Note: the PDK is modified. The flow below ran on ASAP7 with modified .lib files, in which the cells' delays, pin capacitances and power were randomly rescaled. The results are therefore not those of the original ASAP7. The other PDK files (.lef, .gds, wire RC) are unchanged.

--- config.mk ---
export PLATFORM = asap7
export DESIGN_NAME = l1_l2_refill_ctrl
export DESIGN_NICKNAME = d
export VERILOG_FILES = /design/src/rtl/l1_l2_refill_ctrl_pkg.sv /design/src/rtl/l1_l2_refill_ctrl_plru_bits.sv /design/src/rtl/l1_l2_refill_ctrl.sv
export SDC_FILE = /design/constraint.sdc
export NUM_CORES = 1
export LEC_CHECK = 0
export ABC_AREA = 1
export BUFFER_PORTS_ARGS = -buffer_cell BUFx3_ASAP7_75t_R
export CORE_AREA = 1 1 49.7 30.5
export CORNER = TC
export DETAILED_ROUTE_END_ITERATION = 8
export DIE_AREA = 0 0 50.7 31.5
export GPL_TIMING_DRIVEN = 0
export PLACE_DENSITY = 0.68
export SYNTH_ARGS = -nofsm -noshare
export SYNTH_HDL_FRONTEND = slang
export SYNTH_SLANG_ARGS = --single-unit
export TC_NLDM_LIB_FILES = /design/modified/asap7sc7p5t_AO_RVT_TT_nldm_211120.lib /design/modified/asap7sc7p5t_INVBUF_RVT_TT_nldm_220122.lib /design/modified/asap7sc7p5t_OA_RVT_TT_nldm_211120.lib /design/modified/asap7sc7p5t_SIMPLE_RVT_TT_nldm_211120.lib /design/modified/asap7sc7p5t_SEQ_RVT_TT_nldm_220123.lib
--- constraint.sdc ---
# times in ps, capacitances in fF
create_clock -name clk -period 520 [get_ports clk]
set_input_delay 52 -clock clk [delete_from_list [all_inputs] [get_ports clk]]
set_output_delay 52 -clock clk [all_outputs]
set_load 5 [all_outputs]
--- src/rtl/l1_l2_refill_ctrl_pkg.sv ---
// rtl/l1_l2_refill_ctrl_pkg.sv - shared state enum, default widths and address field helpers
// Package l1_l2_pkg: imported by plru_bits and l1_l2_refill_ctrl.
package l1_l2_pkg;

    localparam int DEF_ADDR_W         = 16;
    localparam int DEF_LINE_W         = 256;
    localparam int DEF_NUM_SETS       = 16;
    localparam int DEF_NUM_WAYS       = 4;
    localparam int DEF_TIMEOUT_CYCLES = 64;

    typedef enum logic [2:0] {
        IDLE,
        COMPARE,
        REQ,
        WAIT,
        FILL
    } state_t;

    // Helpers take a zero-extended 32-bit address; callers truncate to field width.
    function automatic logic [31:0] addr_offset(input logic [31:0] addr, input int offset_w);
        return addr & ((32'd1 << offset_w) - 32'd1);
    endfunction

    function automatic logic [31:0] addr_index(input logic [31:0] addr, input int offset_w,
                                               input int index_w);
        return (addr >> offset_w) & ((32'd1 << index_w) - 32'd1);
    endfunction

    function automatic logic [31:0] addr_tag(input logic [31:0] addr, input int offset_w,
                                             input int index_w);
        return addr >> (offset_w + index_w);
    endfunction

endpackage

--- src/rtl/l1_l2_refill_ctrl_plru_bits.sv ---
// rtl/l1_l2_refill_ctrl_plru_bits.sv - one set's bit-PLRU state with touch and victim select
// Ports:
//   clk, rst   clock, synchronous active-high reset (clears all bits)
//   touch      update the bits for touch_way this cycle
//   touch_way  way being hit or filled
//   valid      per-way valid bits of this set (invalid ways win victim select)
//   victim     lowest invalid way, else lowest way whose PLRU bit is 0
module plru_bits
    import l1_l2_pkg::*;
#(
    parameter  int NUM_WAYS = DEF_NUM_WAYS,
    localparam int WAY_W    = $clog2(NUM_WAYS)
) (
    input  logic                clk,
    input  logic                rst,
    input  logic                touch,
    input  logic [WAY_W-1:0]    touch_way,
    input  logic [NUM_WAYS-1:0] valid,
    output logic [WAY_W-1:0]    victim
);

    logic [NUM_WAYS-1:0] bits_q;
    logic [NUM_WAYS-1:0] bits_set;
    logic [NUM_WAYS-1:0] way_onehot;
    logic                any_invalid;

    assign way_onehot = NUM_WAYS'(1) << touch_way;
    assign bits_set   = bits_q | way_onehot;

    // Never let every bit be 1: a zero bit must always exist for victim select.
    always_ff @(posedge clk) begin
        if (rst) begin
            bits_q <= '0;
        end else if (touch) begin
            bits_q <= (&bits_set) ? way_onehot : bits_set;
        end
    end

    assign any_invalid = ~&valid;

    // Descending scan so the lowest qualifying index is the one left standing.
    always_comb begin
        victim = '0;
        for (int w = NUM_WAYS - 1; w >= 0; w--) begin
            if (any_invalid ? !valid[w] : !bits_q[w]) begin
                victim = WAY_W'(w);
            end
        end
    end

endmodule

--- src/rtl/l1_l2_refill_ctrl.sv ---
// rtl/l1_l2_refill_ctrl.sv - L1 tag/PLRU controller with L2 line refill engine
// Optional feature macro: L2_TIMEOUT_EN (L2 response watchdog, drives resp_err).
// Ports:
//   clk, rst                       clock, synchronous active-high reset
//   lookup_valid/ready/addr        one lookup at a time, accepted only in IDLE
//   resp_valid/hit/way/err         one-cycle completion pulse (hit, refilled miss, or timeout)
//   l2_req_valid/ready/addr        line-aligned L2 request, held until accepted
//   l2_rsp_valid/data              L2 line return
//   fill_valid/set/way/data        one-cycle write strobe to the external L1 data array
module l1_l2_refill_ctrl
    import l1_l2_pkg::*;
#(
    parameter  int ADDR_W         = DEF_ADDR_W,
    parameter  int LINE_W         = DEF_LINE_W,
    parameter  int NUM_SETS       = DEF_NUM_SETS,
    parameter  int NUM_WAYS       = DEF_NUM_WAYS,
    parameter  int TIMEOUT_CYCLES = DEF_TIMEOUT_CYCLES,
    localparam int OFFSET_W       = $clog2(LINE_W / 8),
    localparam int INDEX_W        = $clog2(NUM_SETS),
    localparam int WAY_W          = $clog2(NUM_WAYS),
    localparam int TAG_W          = ADDR_W - OFFSET_W - INDEX_W
) (
    input  logic                clk,
    input  logic                rst,
    input  logic                lookup_valid,
    output logic                lookup_ready,
    input  logic [ADDR_W-1:0]   lookup_addr,
    output logic                resp_valid,
    output logic                resp_hit,
    output logic [WAY_W-1:0]    resp_way,
    output logic                resp_err,
    output logic                l2_req_valid,
    input  logic                l2_req_ready,
    output logic [ADDR_W-1:0]   l2_req_addr,
    input  logic                l2_rsp_valid,
    input  logic [LINE_W-1:0]   l2_rsp_data,
    output logic                fill_valid,
    output logic [INDEX_W-1:0]  fill_set,
    output logic [WAY_W-1:0]    fill_way,
    output logic [LINE_W-1:0]   fill_data
);

    state_t              state, state_nxt;
    logic [ADDR_W-1:0]   addr_q;
    logic [WAY_W-1:0]    victim_q;
    logic [LINE_W-1:0]   data_q;
    logic [NUM_WAYS-1:0] valid_q [NUM_SETS];
    logic [TAG_W-1:0]    tag_q   [NUM_SETS][NUM_WAYS];

    logic [INDEX_W-1:0]  cur_idx;
    logic [TAG_W-1:0]    cur_tag;
    logic                hit;
    logic [WAY_W-1:0]    hit_way;
    logic                plru_touch;
    logic [WAY_W-1:0]    plru_way;
    logic [WAY_W-1:0]    set_victim [NUM_SETS];
    logic                tmo_fire;
    logic                unused_offset;

    assign cur_idx       = INDEX_W'(addr_index(32'(addr_q), OFFSET_W, INDEX_W));
    assign cur_tag       = TAG_W'(addr_tag(32'(addr_q), OFFSET_W, INDEX_W));
    assign unused_offset = ^addr_offset(32'(addr_q), OFFSET_W);

    always_comb begin
        hit     = 1'b0;
        hit_way = '0;
        for (int w = NUM_WAYS - 1; w >= 0; w--) begin
            if (valid_q[cur_idx][w] && tag_q[cur_idx][w] == cur_tag) begin
                hit     = 1'b1;
                hit_way = WAY_W'(w);
            end
        end
    end

    // Only a hit (in COMPARE) or a fill touches PLRU; a timeout leaves it alone.
    assign plru_touch = (state == COMPARE && hit) || (state == FILL);
    assign plru_way   = (state == FILL) ? victim_q : hit_way;

    for (genvar s = 0; s < NUM_SETS; s++) begin : g_plru
        plru_bits #(.NUM_WAYS(NUM_WAYS)) u_plru (
            .clk       (clk),
            .rst       (rst),
            .touch     (plru_touch && cur_idx == INDEX_W'(s)),
            .touch_way (plru_way),
            .valid     (valid_q[s]),
            .victim    (set_victim[s])
        );
    end

`ifdef L2_TIMEOUT_EN
    localparam int TMO_W = $clog2(TIMEOUT_CYCLES + 1);
    logic [TMO_W-1:0] tmo_cnt;

    // Held at zero outside WAIT, so it restarts on every entry into WAIT.
    always_ff @(posedge clk) begin
        if (rst || state != WAIT) begin
            tmo_cnt <= '0;
        end else begin
            tmo_cnt <= tmo_cnt + 1'b1;
        end
    end

    assign tmo_fire = (state == WAIT) && !l2_rsp_valid && (tmo_cnt == TMO_W'(TIMEOUT_CYCLES - 1));
`else
    assign tmo_fire = 1'b0;
`endif

    always_ff @(posedge clk) begin
        if (rst) begin
            state <= IDLE;
        end else begin
            state <= state_nxt;
        end
    end

    always_comb begin
        state_nxt = state;
        case (state)
            IDLE:    if (lookup_valid) state_nxt = COMPARE;
            COMPARE: state_nxt = hit ? IDLE : REQ;
            REQ:     if (l2_req_ready) state_nxt = WAIT;
            WAIT: begin
                if (l2_rsp_valid)  state_nxt = FILL;
                else if (tmo_fire) state_nxt = IDLE;
            end
            FILL:    state_nxt = IDLE;
            default: state_nxt = IDLE;
        endcase
    end

    always_ff @(posedge clk) begin
        if (rst) begin
            addr_q   <= '0;
            victim_q <= '0;
            data_q   <= '0;
            for (int s = 0; s < NUM_SETS; s++) begin
                valid_q[s] <= '0;
            end
        end else begin
            if (state == IDLE && lookup_valid) addr_q <= lookup_addr;
            if (state == COMPARE) victim_q <= set_victim[cur_idx];
            if (state == WAIT && l2_rsp_valid) data_q <= l2_rsp_data;
            if (state == FILL) valid_q[cur_idx][victim_q] <= 1'b1;
        end
    end

    // Tag contents are don't-care until the matching valid bit is set.
    always_ff @(posedge clk) begin
        if (state == FILL) begin
            tag_q[cur_idx][victim_q] <= cur_tag;
        end
    end

    always_comb begin
        lookup_ready = (state == IDLE);
        resp_valid   = 1'b0;
        resp_hit     = 1'b0;
        resp_way     = '0;
        resp_err     = 1'b0;
        l2_req_valid = 1'b0;
        l2_req_addr  = '0;
        fill_valid   = 1'b0;
        fill_set     = '0;
        fill_way     = '0;
        fill_data    = '0;
        case (state)
            COMPARE: begin
                resp_valid = hit;
                resp_hit   = hit;
                resp_way   = hit ? hit_way : '0;
            end
            REQ: begin
                l2_req_valid = 1'b1;
                l2_req_addr  = {addr_q[ADDR_W-1:OFFSET_W], {OFFSET_W{1'b0}}};
            end
            WAIT: begin
                resp_valid = tmo_fire;
                resp_err   = tmo_fire;
            end
            FILL: begin
                fill_valid = 1'b1;
                fill_set   = cur_idx;
                fill_way   = victim_q;
                fill_data  = data_q;
                resp_valid = 1'b1;
                resp_way   = victim_q;
            end
            default: ;
        endcase
    end

endmodule

--- asap7_excerpts/config.mk ---
# From asap7/config.mk (excerpt)
# The design's config.mk overrides what is set with ?=.
export DONT_USE_CELLS          = *x1p*_ASAP7* *xp*_ASAP7*
export DONT_USE_CELLS          += SDF* ICG*
export IO_PLACER_H             ?= M4
export IO_PLACER_V             ?= M5
export MIN_ROUTING_LAYER       ?= M2
export MIN_CLK_ROUTING_LAYER   ?= M4
export MAX_ROUTING_LAYER       ?= M7
--- asap7_excerpts/tech.lef ---
# From asap7/lef/asap7_tech_1x_201209.lef (excerpt)
LAYER M2
  TYPE ROUTING ;
  DIRECTION HORIZONTAL ;
  WIDTH 0.018 ;
  PITCH 0.045 0.036 ;
END M2
LAYER M3
  TYPE ROUTING ;
  DIRECTION VERTICAL ;
  PITCH 0.036 ;
  WIDTH 0.018 ;
END M3
LAYER M4
  TYPE ROUTING ;
  DIRECTION HORIZONTAL ;
  PITCH 0.048 ;
  WIDTH 0.024 ;
END M4
LAYER M5
  TYPE ROUTING ;
  DIRECTION VERTICAL ;
  PITCH 0.048 ;
  WIDTH 0.024 ;
END M5
LAYER M6
  TYPE ROUTING ;
  DIRECTION HORIZONTAL ;
  PITCH 0.064 ;
  WIDTH 0.032 ;
END M6
LAYER M7
  TYPE ROUTING ;
  DIRECTION VERTICAL ;
  PITCH 0.064 ;
  WIDTH 0.032 ;
  TYPE ROUTING ;
  DIRECTION VERTICAL ;
END M7
# From asap7/lef/asap7sc7p5t_28_R_1x_220121a.lef (excerpt)
SITE asap7sc7p5t
  CLASS CORE ;
  SIZE 0.054 BY 0.270 ;
END asap7sc7p5t
--- asap7_excerpts/setRC.tcl ---
# From asap7/setRC.tcl (excerpt)
# Resistance in kohm and capacitance in fF, per um of wire. Final timing uses extracted values instead.
set_layer_rc -layer M2 -resistance 4.62311E-02 -capacitance 1.84542E-01
set_layer_rc -layer M3 -resistance 3.63251E-02 -capacitance 1.53955E-01
set_layer_rc -layer M4 -resistance 2.03083E-02 -capacitance 1.89434E-01
set_layer_rc -layer M5 -resistance 1.93005E-02 -capacitance 1.71593E-01
set_layer_rc -layer M6 -resistance 1.18619E-02 -capacitance 1.76146E-01
set_layer_rc -layer M7 -resistance 1.25311E-02 -capacitance 1.47030E-01
set_wire_rc -signal -resistance 3.23151E-02 -capacitance 1.73323E-01
set_wire_rc -clock -resistance 5.13971E-02 -capacitance 1.44549E-01
--- asap7_excerpts/modified/cells.lib ---
/* modified .lib (not the original values) */
/* An excerpt, not the whole library; the values are the modified ones that the flow read. It holds,
   for a selection of cell families, the type with the most instances after synthesis of the first
   run. It also covers part of the worst setup path after synthesis of the first run. Delay tables
   are given for some arcs of that path, cut to the rows and columns near its slews and loads. Of an
   arc's conditions, only those that set its delay on the path are kept. The other tables are
   samples, cut to their first index points. All files have the units and conditions of the first.
   Other cells, attributes and tables are omitted. */
/* /design/modified/asap7sc7p5t_AO_RVT_TT_nldm_211120.lib (modified) */
library (asap7sc7p5t_AO_RVT_TT_nldm_211120) {
  delay_model : table_lookup;
  capacitive_load_unit (1,ff);
  leakage_power_unit : "1pW";
  time_unit : "1ps";
  voltage_unit : "1V";
  nom_voltage : 0.7;
  lu_table_template (delay_template_7x7_x1) {
    variable_1 : input_net_transition;
    variable_2 : total_output_net_capacitance;
  }
  cell (AO21x1_ASAP7_75t_R) {
    area : 0.08748;
    leakage_power () {
      value : 106.773;
    }
    pin (Y) {
      direction : output;
      function : "(A1 * A2) + (B)";
      max_capacitance : 46.08;
    }
    pin (A1) {
      direction : input;
      capacitance : 0.689471;
      rise_capacitance : 0.689471;
      fall_capacitance : 0.678874;
    }
    pin (A2) {
      direction : input;
      capacitance : 0.706825;
      rise_capacitance : 0.706825;
      fall_capacitance : 0.706316;
    }
    pin (B) {
      direction : input;
      capacitance : 0.707714;
      rise_capacitance : 0.699992;
      fall_capacitance : 0.707714;
    }
  }
  cell (AOI21x1_ASAP7_75t_R) {
    area : 0.11664;
    pin (Y) {
      direction : output;
      function : "(!A1 * !B) + (!A2 * !B)";
      max_capacitance : 23.04;
      timing () {
        related_pin : "B";
        timing_sense : negative_unate;
        timing_type : combinational;
        when : "(A1 * !A2)";
        cell_fall (delay_template_7x7_x1) {
          index_1 ("10, 20, 40");
          index_2 ("0.72, 1.44, 2.88");
          values ( \
            "7.33134, 8.9855, 12.2667", \
            "9.52758, 11.7216, 15.238", \
            "12.4923, 15.5752, 20.3799" \
          );
        }
      }
    }
    pin (A1) {
      direction : input;
      capacitance : 1.37952;
      rise_capacitance : 1.36255;
      fall_capacitance : 1.37952;
    }
    pin (A2) {
      direction : input;
      capacitance : 1.19448;
      rise_capacitance : 1.19448;
      fall_capacitance : 1.19346;
    }
    pin (B) {
      direction : input;
      capacitance : 1.40662;
      rise_capacitance : 1.40662;
      fall_capacitance : 1.40418;
    }
  }
}
/* /design/modified/asap7sc7p5t_INVBUF_RVT_TT_nldm_220122.lib (modified) */
library (asap7sc7p5t_INVBUF_RVT_TT_nldm_211120) {
  lu_table_template (delay_template_7x7_x1) {
    variable_1 : input_net_transition;
    variable_2 : total_output_net_capacitance;
  }
  cell (BUFx2_ASAP7_75t_R) {
    area : 0.0729;
    leakage_power () {
      value : 110.505;
    }
    pin (Y) {
      direction : output;
      function : "A";
      max_capacitance : 92.16;
    }
    pin (A) {
      direction : input;
      capacitance : 0.518251;
      rise_capacitance : 0.518251;
      fall_capacitance : 0.518203;
    }
  }
  cell (BUFx6f_ASAP7_75t_R) {
    area : 0.1458;
    pin (Y) {
      direction : output;
      function : "A";
      max_capacitance : 184.32;
      timing () {
        related_pin : "A";
        timing_sense : positive_unate;
        timing_type : combinational;
        cell_fall (delay_template_7x7_x1) {
          index_1 ("10, 20, 40");
          index_2 ("5.76, 11.52");
          values ( \
            "26.5151, 31.5258", \
            "31.2269, 36.2381", \
            "39.3711, 44.5563" \
          );
        }
      }
    }
    pin (A) {
      direction : input;
      capacitance : 1.16678;
      rise_capacitance : 1.16564;
      fall_capacitance : 1.16678;
    }
  }
  cell (INVx1_ASAP7_75t_R) {
    area : 0.04374;
    leakage_power () {
      value : 33.2532;
    }
    pin (Y) {
      direction : output;
      function : "!A";
      max_capacitance : 46.08;
      timing () {
        related_pin : "A";
        timing_sense : negative_unate;
        timing_type : combinational;
        cell_rise (delay_template_7x7_x1) {
          index_1 ("20, 40, 80");
          index_2 ("1.44, 2.88, 5.76");
          values ( \
            "14.3525, 19.8947, 30.51", \
            "19.4567, 26.5419, 37.5642", \
            "26.4359, 36.4163, 51.0604" \
          );
        }
      }
    }
    pin (A) {
      direction : input;
      capacitance : 0.750113;
      rise_capacitance : 0.750113;
      fall_capacitance : 0.749773;
    }
  }
}
/* /design/modified/asap7sc7p5t_OA_RVT_TT_nldm_211120.lib (modified) */
library (asap7sc7p5t_OA_RVT_TT_nldm_211120) {
  lu_table_template (delay_template_7x7_x1) {
    variable_1 : input_net_transition;
    variable_2 : total_output_net_capacitance;
  }
  cell (OA211x2_ASAP7_75t_R) {
    area : 0.11664;
    leakage_power () {
      value : 150.524;
    }
    pin (Y) {
      direction : output;
      function : "(A1 * B * C) + (A2 * B * C)";
      max_capacitance : 92.16;
      timing () {
        related_pin : "A1";
        timing_sense : positive_unate;
        timing_type : combinational;
        cell_rise (delay_template_7x7_x1) {
          index_1 ("5, 10, 20");
          index_2 ("1.44, 2.88, 5.76");
          values ( \
            "33.864, 39.2532, 48.2512", \
            "35.6777, 41.0738, 50.0611", \
            "39.6618, 45.0384, 53.9991" \
          );
        }
      }
    }
    pin (A1) {
      direction : input;
      capacitance : 0.556425;
      rise_capacitance : 0.55076;
      fall_capacitance : 0.556425;
    }
    pin (A2) {
      direction : input;
      capacitance : 0.589275;
      rise_capacitance : 0.588982;
      fall_capacitance : 0.589275;
    }
    pin (B) {
      direction : input;
      capacitance : 0.448946;
      rise_capacitance : 0.448946;
      fall_capacitance : 0.441806;
    }
    pin (C) {
      direction : input;
      capacitance : 0.461078;
      rise_capacitance : 0.461078;
      fall_capacitance : 0.451276;
    }
  }
}
/* /design/modified/asap7sc7p5t_SIMPLE_RVT_TT_nldm_211120.lib (modified) */
library (asap7sc7p5t_SIMPLE_RVT_TT_nldm_211120) {
  lu_table_template (delay_template_7x7_x1) {
    variable_1 : input_net_transition;
    variable_2 : total_output_net_capacitance;
  }
  power_lut_template (power_template_7x7_x1) {
    variable_1 : input_transition_time;
    variable_2 : total_output_net_capacitance;
  }
  cell (AND2x2_ASAP7_75t_R) {
    area : 0.08748;
    leakage_power () {
      value : 131.812;
    }
    pin (Y) {
      direction : output;
      function : "(A * B)";
      max_capacitance : 92.16;
      timing () {
        related_pin : "A";
        timing_sense : positive_unate;
        timing_type : combinational;
        cell_rise (delay_template_7x7_x1) {
          index_1 ("5, 10, 20");
          index_2 ("1.44, 2.88, 5.76");
          values ( \
            "20.014, 23.7046, 30.1166", \
            "21.2616, 24.941, 31.3777", \
            "23.6393, 27.3124, 33.7327" \
          );
        }
      }
    }
    pin (A) {
      direction : input;
      capacitance : 0.570325;
      rise_capacitance : 0.570325;
      fall_capacitance : 0.554722;
    }
    pin (B) {
      direction : input;
      capacitance : 0.62106;
      rise_capacitance : 0.620709;
      fall_capacitance : 0.62106;
    }
  }
  cell (NAND2x1_ASAP7_75t_R) {
    area : 0.08748;
    leakage_power () {
      value : 83.0243;
    }
    pin (Y) {
      direction : output;
      function : "(!A) + (!B)";
      max_capacitance : 46.08;
      timing () {
        related_pin : "B";
        timing_sense : negative_unate;
        timing_type : combinational;
        cell_rise (delay_template_7x7_x1) {
          index_1 ("5, 10, 20, 40");
          index_2 ("0.72, 1.44, 2.88, 5.76");
          values ( \
            "8.419, 11.4826, 17.3441, 28.825", \
            "10.162, 13.1686, 19.0423, 30.5922", \
            "13.3084, 16.7799, 22.6515, 34.1504", \
            "17.7759, 22.5123, 29.8862, 41.8162" \
          );
        }
      }
      internal_power () {
        related_pin : "B";
        rise_power (power_template_7x7_x1) {
          index_1 ("5, 10, 20");
          index_2 ("0.72, 1.44, 2.88");
          values ( \
            "0.139604, 0.145158, 0.149656", \
            "0.134112, 0.138463, 0.143496", \
            "0.128679, 0.13199, 0.137004" \
          );
        }
      }
    }
    pin (A) {
      direction : input;
      capacitance : 1.0793;
      rise_capacitance : 1.0793;
      fall_capacitance : 1.03983;
    }
    pin (B) {
      direction : input;
      capacitance : 1.07946;
      rise_capacitance : 1.07784;
      fall_capacitance : 1.07946;
    }
  }
  cell (NOR2x1_ASAP7_75t_R) {
    area : 0.08748;
    leakage_power () {
      value : 78.7803;
    }
    pin (Y) {
      direction : output;
      function : "(!A * !B)";
      max_capacitance : 46.08;
      timing () {
        related_pin : "B";
        timing_sense : negative_unate;
        timing_type : combinational;
        cell_rise (delay_template_7x7_x1) {
          index_1 ("10, 20, 40, 80");
          index_2 ("0.72, 1.44, 2.88");
          values ( \
            "8.35357, 10.9473, 15.8003", \
            "10.559, 13.6097, 18.5958", \
            "13.481, 17.556, 23.9601", \
            "17.1143, 22.6679, 31.2187" \
          );
        }
      }
      internal_power () {
        related_pin : "B";
        rise_power (power_template_7x7_x1) {
          index_1 ("5, 10");
          index_2 ("0.72, 1.44, 2.88");
          values ( \
            "0.202992, 0.20697, 0.209829", \
            "0.196556, 0.202678, 0.204376" \
          );
        }
      }
    }
    pin (A) {
      direction : input;
      capacitance : 0.961306;
      rise_capacitance : 0.925193;
      fall_capacitance : 0.961306;
    }
    pin (B) {
      direction : input;
      capacitance : 0.976493;
      rise_capacitance : 0.976493;
      fall_capacitance : 0.974122;
    }
  }
  cell (OR4x1_ASAP7_75t_R) {
    area : 0.10206;
    leakage_power () {
      value : 107.481;
    }
    pin (Y) {
      direction : output;
      function : "(A) + (B) + (C) + (D)";
      max_capacitance : 46.08;
      timing () {
        related_pin : "A";
        timing_sense : positive_unate;
        timing_type : combinational;
        cell_rise (delay_template_7x7_x1) {
          index_1 ("5, 10");
          index_2 ("0.72, 1.44, 2.88");
          values ( \
            "11.742, 14.4091, 19.4751", \
            "13.2165, 15.8711, 20.9418" \
          );
        }
      }
    }
    pin (A) {
      direction : input;
      capacitance : 0.530596;
      rise_capacitance : 0.530596;
      fall_capacitance : 0.527323;
    }
    pin (B) {
      direction : input;
      capacitance : 0.491151;
      rise_capacitance : 0.481556;
      fall_capacitance : 0.491151;
    }
    pin (C) {
      direction : input;
      capacitance : 0.487522;
      rise_capacitance : 0.477956;
      fall_capacitance : 0.487522;
    }
    pin (D) {
      direction : input;
      capacitance : 0.504836;
      rise_capacitance : 0.493765;
      fall_capacitance : 0.504836;
    }
  }
  cell (TIELOx1_ASAP7_75t_R) {
    area : 0.04374;
    leakage_power () {
      value : 1.92048;
    }
    pin (L) {
      direction : output;
      function : "0";
    }
  }
}
/* /design/modified/asap7sc7p5t_SEQ_RVT_TT_nldm_220123.lib (modified) */
library (asap7sc7p5t_SEQ_RVT_TT_nldm_220123) {
  lu_table_template (delay_template_7x7) {
    variable_1 : input_net_transition;
    variable_2 : total_output_net_capacitance;
  }
  power_lut_template (passive_power_template_7x1) {
    variable_1 : input_transition_time;
  }
  cell (DFFHQNx1_ASAP7_75t_R) {
    area : 0.2916;
    leakage_power () {
      value : 284.874;
    }
    pin (QN) {
      direction : output;
      function : "IQN";
      max_capacitance : 46.08;
      timing () {
        related_pin : "CLK";
        timing_sense : non_unate;
        timing_type : rising_edge;
        cell_fall (delay_template_7x7) {
          index_1 ("5, 10");
          index_2 ("0.72, 1.44, 2.88");
          values ( \
            "53.5679, 59.7423, 69.555", \
            "55.6197, 61.7925, 71.6061" \
          );
        }
      }
    }
    pin (CLK) {
      direction : input;
      capacitance : 0.526957;
      rise_capacitance : 0.526658;
      fall_capacitance : 0.526957;
      internal_power () {
        when : "(!D * !QN)";
        fall_power (passive_power_template_7x1) {
          index_1 ("5, 10, 20");
          values ( \
            "0.344302, 0.342243, 0.338704" \
          );
        }
      }
    }
    pin (D) {
      direction : input;
      capacitance : 0.620292;
      rise_capacitance : 0.620292;
      fall_capacitance : 0.616834;
    }
    ff (IQN,IQNN) {
      clocked_on : "CLK";
      next_state : "!D";
    }
  }
}
The following results are with the modified .lib, not the original.
* Cells and area after synthesis of the first run, for the excerpt's cell types
** Cells by type
- NOR2x1 :: count 1071, area 93.691 um^2
- DFFHQNx1 :: count 852, area 248.443 um^2
- NAND2x1 :: count 667, area 58.349 um^2
- AO21x1 :: count 592, area 51.788 um^2
- AOI21x1 :: count 520, area 60.653 um^2
- INVx1 :: count 306, area 13.384 um^2
- OA211x2 :: count 302, area 35.225 um^2
- BUFx2 :: count 278, area 20.266 um^2
- AND2x2 :: count 45, area 3.937 um^2
- BUFx6f :: count 29, area 4.228 um^2
- OR4x1 :: count 14, area 1.429 um^2
- TIELOx1 :: count 1, area 0.044 um^2
- other types (23) :: count 356, area 45.927 um^2
- total :: count 5033, area 637.365 um^2

* Slew, load and delay along the worst setup path after synthesis of the first run
Ideal clock, no wire load.
** Start of the path
- Path type :: register to register
- Launch clock arrival :: 0.0 ps
** Arcs
- DFFHQNx1 :: arc CLK->QN, transitions rise->fall, input transition 0.0 ps, fanout 1, output load 1.17 fF, arc delay 55.3 ps, output arrival 55.3 ps
- BUFx6f :: arc A->Y, transitions fall->fall, input transition 26.7 ps, fanout 6, output load 6.57 fF, arc delay 34.7 ps, output arrival 90.0 ps
- BUFx6f :: arc A->Y, transitions fall->fall, input transition 16.7 ps, fanout 10, output load 6.47 fF, arc delay 30.3 ps, output arrival 120.3 ps
- BUFx3 :: arc A->Y, transitions fall->fall, input transition 16.1 ps, fanout 10, output load 11.03 fF, arc delay 43.3 ps, output arrival 163.6 ps
- NAND2x1 :: arc B->Y, transitions fall->rise, input transition 38.5 ps, fanout 1, output load 1.36 fF, arc delay 21.6 ps, output arrival 185.2 ps
- AOI21x1 :: arc A1->Y, transitions rise->fall, input transition 24.4 ps, fanout 1, output load 1.19 fF, arc delay 13.1 ps, output arrival 198.3 ps
- AOI21x1 :: arc A2->Y, transitions fall->rise, input transition 19.3 ps, fanout 1, output load 1.08 fF, arc delay 13.6 ps, output arrival 212.0 ps
- NAND2x1 :: arc B->Y, transitions rise->fall, input transition 18.9 ps, fanout 3, output load 3.51 fF, arc delay 19.2 ps, output arrival 231.1 ps
- INVx1 :: arc A->Y, transitions fall->rise, input transition 26.3 ps, fanout 2, output load 2.36 fF, arc delay 19.8 ps, output arrival 250.9 ps
- NOR3x1 :: arc B->Y, transitions rise->fall, input transition 25.0 ps, fanout 1, output load 0.97 fF, arc delay 15.2 ps, output arrival 266.1 ps
- NOR2x1 :: arc B->Y, transitions fall->rise, input transition 23.1 ps, fanout 1, output load 0.98 fF, arc delay 12.2 ps, output arrival 278.3 ps
- NOR2x1 :: arc B->Y, transitions rise->fall, input transition 14.6 ps, fanout 1, output load 1.04 fF, arc delay 9.9 ps, output arrival 288.2 ps
- [2 not listed]
- NOR2x1 :: arc B->Y, transitions fall->rise, input transition 11.9 ps, fanout 2, output load 2.37 fF, arc delay 14.6 ps, output arrival 326.7 ps
- INVx2 :: arc A->Y, transitions rise->fall, input transition 22.0 ps, fanout 2, output load 2.34 fF, arc delay 11.4 ps, output arrival 338.1 ps
- NOR2x1 :: arc A->Y, transitions fall->rise, input transition 12.1 ps, fanout 2, output load 3.05 fF, arc delay 17.9 ps, output arrival 356.0 ps
- NOR2x2 :: arc B->Y, transitions rise->fall, input transition 27.1 ps, fanout 2, output load 5.97 fF, arc delay 19.5 ps, output arrival 375.5 ps
- NOR2x1 :: arc B->Y, transitions fall->rise, input transition 29.2 ps, fanout 1, output load 1.44 fF, arc delay 15.4 ps, output arrival 390.9 ps
- INVx2 :: arc A->Y, transitions rise->fall, input transition 22.6 ps, fanout 8, output load 9.83 fF, arc delay 24.1 ps, output arrival 415.0 ps
- BUFx12f :: arc A->Y, transitions fall->fall, input transition 33.8 ps, fanout 10, output load 14.72 fF, arc delay 38.9 ps, output arrival 453.9 ps
- NAND2x1 :: arc B->Y, transitions fall->rise, input transition 19.9 ps, fanout 2, output load 1.73 fF, arc delay 17.9 ps, output arrival 471.8 ps
- NOR2x1 :: arc B->Y, transitions rise->fall, input transition 23.0 ps, fanout 4, output load 5.50 fF, arc delay 25.4 ps, output arrival 497.1 ps
- AOI21x1 :: arc A1->Y, transitions fall->rise, input transition 36.6 ps, fanout 1, output load 1.41 fF, arc delay 17.1 ps, output arrival 514.2 ps
- AOI21x1 :: arc B->Y, transitions rise->fall, input transition 23.8 ps, fanout 1, output load 0.97 fF, arc delay 10.9 ps, output arrival 525.1 ps
- NOR2x1 :: arc B->Y, transitions fall->rise, input transition 17.3 ps, fanout 1, output load 0.62 fF, arc delay 9.6 ps, output arrival 534.7 ps
** At the end point
- Arrival :: 534.7 ps
- Data required time :: 495.7 ps
- Path slack :: -39.0 ps

The following results are with the modified .lib, not the original.
==> qor.txt, run 1 <==
DRT iter0 DRCs - 1324
gr usage total - 0.1785
xor/xnor share of the synthesized area - 0
total detailed-routing wirelength - 24840 um
deepest clock path buffer count - 3
largest net degree at the start of global routing - 25
share of cells above drive strength 1 - 0.3547
critical path's largest stage delay - 66 ps
final core utilization - 0.5540
Yosys reg bits - 852
Compound-Gate Fraction of Synth Area - 0.2657
outcome - finished, violations left
Cell Area, Synth - 637.4 sq um
CP Class - reg -> out
Crit-path slowest cell - DFFHQNx1
final setup TNS - -12451 ps
Crit path arrival time - 671 ps
Syn Area/Cell - 0.1266 sq um
crit-path max FO - 7
via count - 55647
largest area contributor in the netlist - DFFHQNx1
dpl ws - -178.1 ps
I/O Buffers - 550
Skew-Pair Late Insertion Delay - 134 ps
htree depth - 2
Slew headroom - 0.5730
switching share of power - 0.4628
vias per cell - 8.377
area share of and/or/nand/nor cells after synthesis - 0.2689
crit path setup slack, layout - -203.4 ps
post-route clock period utilization - 1.391
post-synth cell types - 35
Clock Skews - 16.38 ps
core area - 1419 sq um
PD cells - 5313 nW/um^2
max capacitance violation total - 0
Comb pwr share - 0.362
vias in the first global route - 46794
fill cell count - 7189
clock share of power - 0.327
first-pass GRT wire length - 33060 um
Synth area leaders - DFFHQNx1 39%, NOR2x1 15%, AOI21x1 9.5%
WL per Instance - 3.739 um
die width - 50.70 um
Root Buffer - BUFx16f
Final Hold Viols - 0
Post-Syn Instances - 5033
row cnt - 108
largest family of logic cells by synthesized area - simple AND/OR/NAND/NOR gates
M2 WL - 8632 um
worst-margin pin slew - 136.6 ps
failing checks - setup timing
Reg power frac - 0.311
final layout net count - 6614
worst hold path class - in -> reg
Net Switching - 1.933 mW
routability cong. - 0.7010
register area share after synthesis - 0.3898
Starting Density - 0.4492
GRT overflow - 0
Min Clock Period, post-route - 723.4 ps
Synthesis Warnings - 1
Peak supply drop - 0.003892 V
Cell Area, Placed - 695.0 sq um
static leakage - 767.8 nW
RSZ-0062 raised after global routing - yes
TritonRoute pass-1 iters - 4
critical path startpoint category - flop
number of diodes - 0
adder-cell area share of the yosys netlist - 0
Die ar. - 1597 sq um
routed wl M4 - 5864 um
crit path cell chain - BUFx6f, INVx6, BUFx12f, BUFx12f, BUFx12f, NOR2x2, OAI21x1, NAND2x1, AOI21x1, NOR2x1, NOR2x1, NOR2x1, NOR2x1, NAND2x1, NOR2x1, NOR2x1, INVx2, NOR2x2, NOR2x2, NOR2x2, INVx3, BUFx12f, BUFx12f
clk sinks - 852
Area Growth Syn to Fin - 23.33%
design area - 786.1 sq um
Max Slew Vio Count - 0
Synth top area share - 0.3898
P_int - 2.242 mW
CP Data Required Time - 468 ps
Reg clk slew, reported paths - 26 ps
CTS Buf Count - 47
Die Ht - 31.50 um
DP HPWL - 18720 um
most used cell along the critical path - NOR2x1
# IOs - 563
CP Capture Type - output port
antenna violation net count after detailed routing - 0
final setup violation count - 68
DRC - 0
CTS tree - done
M3 routed wirelength - 9311 um
f_max - 1382 MHz
==> per-stage QoR <==
stage                     power (mW)  hold slack (ps)  instances
after detailed placement       2.672            72.20       5859
after CTS                      4.094          0.02257       6627
after floorplan                2.312            70.12       5038
final                          4.176            7.810       6643
after global routing           4.238           0.5533       6643
after global placement         2.663            71.43       5859
==> routing by layer <==
| layer | share of wire | global-route usage |
|---|---|---|
| M6 | 0.013 | 0.01450 |
| M4 | 0.24 | 0.1563 |
| M3 | 0.37 | 0.2788 |
| M5 | 0.029 | 0.02852 |
| M7 | 0 | 0 |
| M2 | 0.35 | 0.4216 |
==> cell families after synthesis <==
logic type      after synthesis
compound gates             1570
flops                       852
other cells                   1
buf+inv                     701
simple gates               1909
==> what timing repair did <==
action | in CTS | in global routing
setup buffers | 55 | 17
hold buffers | 614 | 0
endpoints found under the hold margin | 281 | 0
setup endpoints to repair | 328 | 224
pin swaps | 43 | 22
resized for setup | 248 | 22
cloned | 15 | 1
==> layout by cell type, fill, tap and decap left out, types with 9 or more instances in the layout <==
cell type	Yosys	final
BUFx4f	21	42
OA21x2	82	82
BUFx6f	29	60
OR4x1	14	14
NOR2x1	1071	1042
AND4x1	10	10
INVx2	3	15
OAI21x1	27	27
AO21x1	592	591
BUFx3	36	601
BUFx4	0	11
NAND2x2	2	19
INVx1	306	298
NAND2x1	667	650
AOI211x1	9	9
AO31x2	34	34
BUFx2	278	864
NOR3x1	45	42
DFFHQNx1	852	852
AND2x2	45	45
BUFx12f	9	66
OA211x2	302	302
AND3x1	38	38
AOI21x1	520	520
BUFx5	14	12
BUFx24	0	43
NOR2x2	6	35
==> cell type report <==
| cell class | count | area (sq um) | share of cell area |
|---|---|---|---|
| tie cells | 6 | 0.2624 | 0.0003339 |
| multi-input cells | 3479 | 343.8 | 0.4374 |
| plain buffers | 387 | 43.19 | 0.05494 |
| repair buffers | 1251 | 104.0 | 0.1322 |
| well taps | 271 | 7.902 | 0.01005 |
| inverters | 313 | 14.13 | 0.01797 |
| flip-flops and latches | 852 | 248.4 | 0.3161 |
| clock inverters | 17 | 1.866 | 0.002374 |
| clock buffers | 67 | 22.50 | 0.02862 |
==> cells in the mapped netlist, drive strengths merged <==
| library cell | n |
|---|---|
| AND3 | 38 |
| NOR2 | 1077 |
| TIELO | 1 |
| OA211 | 302 |
| AOI22 | 3 |
| INV | 313 |
| AO31 | 34 |
| OR3 | 5 |
| OAI21 | 27 |
| DFFHQN | 852 |
| AOI211 | 9 |
| OA21 | 82 |
| AOI221 | 1 |
| OR2 | 2 |
| AND2 | 45 |
| NAND2 | 669 |
| AOI21 | 520 |
| NAND3 | 4 |
| OR4 | 14 |
| AND4 | 10 |
| NOR3 | 45 |
| AO21 | 592 |
| BUF | 388 |
==> power groups by stage <==
stage | Clock [mW] | Sequential (mW) | Combinational, mW
final | 1.37 | 1.30 | 1.51
after global routing | 1.41 | 1.30 | 1.53
after CTS | 1.35 | 1.30 | 1.44
after detailed placement | 0 | 1.35 | 1.32
after global placement | 0 | 1.35 | 1.32
after floorplan | 0 | 1.34 | 0.975
==> worst max-delay path, delay by kind of cell (launching register included) <==
family | cells | cell delay [ps]
AO/OA/AOI/OAI | 2 | 35
buffers and inverters | 9 | 234
flip-flops | 1 | 66
AND/OR/NAND/NOR | 12 | 178
==> final timing paths <==
kind                                  startpoint  slack (ps)                     endpoint  depth (start not counted)
worst min-delay path            l2_rsp_data[166]           8                  data_q[166]                          4
worst min register to register      tag_q[5][27]          73                 tag_q[5][27]                          2
worst max-delay path                        flop        -203                   resp_valid                         23
worst max register to register              flop        -193  g_plru[13].u_plru.bits_q[3]                         28
==> state kept, by name, summed over array words and instances, names as in the netlist, named ones only <==
register,flops
valid_q,64
state,3
victim_q,2
g_plru.u_plru.bits_q,64
tag_q,448
data_q,256
addr_q,11
No activity file was read; power rests on OpenSTA's default activity.
==> run 2: changes to the inputs <==
Settings changed: CELL_PAD_IN_SITES_DETAIL_PLACEMENT set to 1, CELL_PAD_IN_SITES_GLOBAL_PLACEMENT set to 2, CORE_AREA 1 1 49.7 30.5 to 1 1 56.2 34.4, DIE_AREA 0 0 50.7 31.5 to 0 0 57.2 35.4, PLACE_DENSITY 0.68 to not set, PLACE_DENSITY_LB_ADDON set to 0.1.
The following results are with the modified .lib, not the original.
==> run 2 against run 1 <==
Against the previous run:
- the run still ends with setup timing unresolved
- utilization decreased by 12 points
- hold slack better by 8.2 ps
- total power rose by 2.2%
- final cell count increased by 4.2%
- global-route usage is 2.2 points lower
- critical endpoint unchanged
- largest power group unchanged
==> qor.txt, run 2 (same netlist as run 1, synthesis figures left out) <==
# IOs - 563 (unchanged)
largest registers - tag_q: 448 flops, data_q: 256 flops (unchanged)
Final Hold Viols - 0 (unchanged)
core area - 1831 sq um (was 1419 sq um)
first-pass GRT wire length - 36220 um (was 33060 um)
Skew-Pair Late Insertion Delay - 137 ps (was 134 ps)
post-route clock period utilization - 1.463 (was 1.391)
CTS Buf Count - 49 (was 47)
deepest clock path buffer count - 3 (unchanged)
worst-margin pin slew - 194.0 ps (was 136.6 ps)
GRT overflow - 0 (unchanged)
CP Class - reg -> out (unchanged)
Crit path arrival time - 709 ps (was 671 ps)
critical path startpoint category - flop (unchanged)
crit path buf inv count - 7 (was 9)
routability cong. - 0.6387 (was 0.7010)
WL per Instance - 3.989 um (was 3.739 um)
TritonRoute pass-1 iters - 4 (unchanged)
fill cell count - 11810 (was 7189)
critical path's top delay family - buffers and inverters (unchanged)
gr usage total - 0.1566 (was 0.1785)
share of cells above drive strength 1 - 0.3721 (was 0.3547)
outcome - finished, violations left (unchanged)
antenna violation net count after detailed routing - 0 (unchanged)
total detailed-routing wirelength - 27610 um (was 24840 um)
Clock Skews - 18.28 ps (was 16.38 ps)
f_max - 1314 MHz (was 1382 MHz)
Min Clock Period, post-route - 760.9 ps (was 723.4 ps)
Hold WS - 16.00 ps (was 7.810 ps)
final core utilization - 0.4363 (was 0.5540)
static leakage - 780.8 nW (was 767.8 nW)
htree depth - 2 (unchanged)
vias per cell - 8.097 (was 8.377)
critical path's largest stage delay - 66 ps (about the same)
crit path setup slack, layout - -240.9 ps (was -203.4 ps)
max capacitance violation total - 0 (unchanged)
number of diodes - 0 (unchanged)
Area Growth Syn to Fin - 25.35% (was 23.33%)
DP HPWL - 20410 um (was 18720 um)
largest net degree at the start of global routing - 24 (was 25)
I/O Buffers - 550 (unchanged)
Slew headroom - 0.3937 (was 0.5730)
Peak supply drop - 0.003045 V (was 0.003892 V)
failing checks - setup timing (unchanged)
clk sinks - 852 (unchanged)
CP Data Required Time - 468 ps (about the same)
Reg clk slew, reported paths - 23 ps (was 26 ps)
CTS tree - done (unchanged)
via count - 56041 (was 55647)
dpl ws - -221.8 ps (was -178.1 ps)
PD cells - 5342 nW/um^2 (was 5313 nW/um^2)
highest metal used - M6 (unchanged)
M2 WL - 12140 um (was 8632 um)
most frequent cells in the layout - 1038 x NOR2x1, 1034 x BUFx2, 852 x DFFHQNx1, 654 x NAND2x1, 613 x BUFx3 (was 1042 x NOR2x1, 864 x BUFx2, 852 x DFFHQNx1, 650 x NAND2x1, 601 x BUFx3)
DRT iter0 DRCs - 870 (was 1324)
DRC - 0 (unchanged)
most flop-heavy register - tag_q (unchanged)
vias in the first global route - 48150 (was 46794)
final layout net count - 6790 (was 6614)
crit-path max FO - 10 (was 7)
Die ar. - 2025 sq um (was 1597 sq um)
Max Slew Vio Count - 0 (unchanged)
Starting Density - 0.3481 (was 0.4492)
most used cell along the critical path - NOR2x1 (unchanged)
M3 routed wirelength - 10540 um (was 9311 um)
Root Buffer - BUFx16f (unchanged)
row cnt - 123 (was 108)
RSZ-0062 raised after global routing - yes (unchanged)
crit path cell chain - BUFx6f, BUFx6f, BUFx3, NAND2x1, AOI21x1, NAND2x1, AOI21x1, NOR2x1, NOR2x1, NOR2x1, NOR2x1, NAND2x1, NOR2x1, NOR2x1, INVx2, NOR2x1, NOR2x2, NOR2x2, INVx4, BUFx12f, BUFx12f (was BUFx6f, INVx6, BUFx12f, BUFx12f, BUFx12f, NOR2x2, OAI21x1, NAND2x1, AOI21x1, NOR2x1, NOR2x1, NOR2x1, NOR2x1, NAND2x1, NOR2x1, NOR2x1, INVx2, NOR2x2, NOR2x2, NOR2x2, INVx3, BUFx12f, BUFx12f)
Die Ht - 35.40 um (was 31.50 um)
worst hold path class - in -> reg (unchanged)
commonest non-fill, non-tap cell in the layout - NOR2x1 (unchanged)
CP Capture Type - output port (unchanged)
Crit-path slowest cell - DFFHQNx1 (unchanged)
routed wl M4 - 4160 um (was 5864 um)
final setup violation count - 93 (was 68)
max reg flops - 448 (unchanged)
die width - 57.20 um (was 50.70 um)
## run 2: changes by cell type in the layout (fill, tap and decap cells not counted), moves of 3 or more
cell	previous run	this run
NOR2x2	35	39
NAND2x1	650	654
BUFx24	43	46
BUFx4f	42	37
BUFx2	864	1034
BUFx3	601	613
NOR2x1	1042	1038
BUFx6f	60	78
INVx5	1	4
INVx4	6	9
BUFx12f	66	39
INVx3	5	8
NAND2x2	19	15
## run 2: what timing repair did
action                                  4_1_cts  5_1_grt
cloned                                        5        7
endpoints found under the setup margin      373      332
setup buffers                                32       37
endpoints found under the hold margin       306        0
resized for setup                           140       91
hold buffers                                800        0
pin swaps                                    18       22
## run 2: metal layers
layer / track usage / up-vias
M7: 0 / -
M1: - / 19443
M2: 0.4076 / 31913
M3: 0.2502 / 4026
M4: 0.09365 / 642
M6: 0.004297 / 0
M5: 0.02400 / 17
## run 2: area by class of cell
cell class	instances	area, sq um	area share
multi-input combinational	3479	343.8	0.4303
sequential	852	248.4	0.3110
timing repair buffer	1431	116.8	0.1462
buffer	381	39.37	0.04927
clock buffer	65	23.27	0.02913
inverter	313	14.14	0.01770
tap	371	10.82	0.01354
clock inverter	23	1.968	0.002464
tie	6	0.2624	0.0003285
## run 2: worst register-to-register path, delay by kind of cell (launching register included)
kind | cells | stage delay (ps)
AO/OA/AOI/OAI | 6 | 142
flip-flops | 1 | 67
buffers and inverters | 10 | 329
AND/OR/NAND/NOR | 11 | 179
## run 2: path summary, 6_finish.rpt
path | start | end | slack [ps] | depth (start not counted)
setup / recovery | flop | resp_valid | -241 | 21
setup reg to reg | flop | g_plru[11].u_plru.bits_q[2] | -217 | 27
hold reg to reg | tag_q[5][21] | tag_q[5][21] | 73 | 2
hold / removal | lookup_addr[9] | addr_q[9] | 16 | 4
## run 2: metrics by stage
step	setup TNS, ps	instance area, sq um	instances	total power [mW]
after floorplan	-1530	639.0	5038	2.312
after global placement	-13063	697.9	5959	2.738
after detailed placement	-13349	697.9	5959	2.743
after CTS	-12146	791.3	6880	4.217
after global routing	-17149	798.9	6921	4.368
final	-14158	798.9	6921	4.268
## run 2: power by group
group          switching [mW]  leakage (nW)  total (mW)  internal (mW)
registers              0.0600           228        1.29           1.23
clock network           0.808          31.5        1.42          0.611
logic                    1.14           522        1.55          0.413
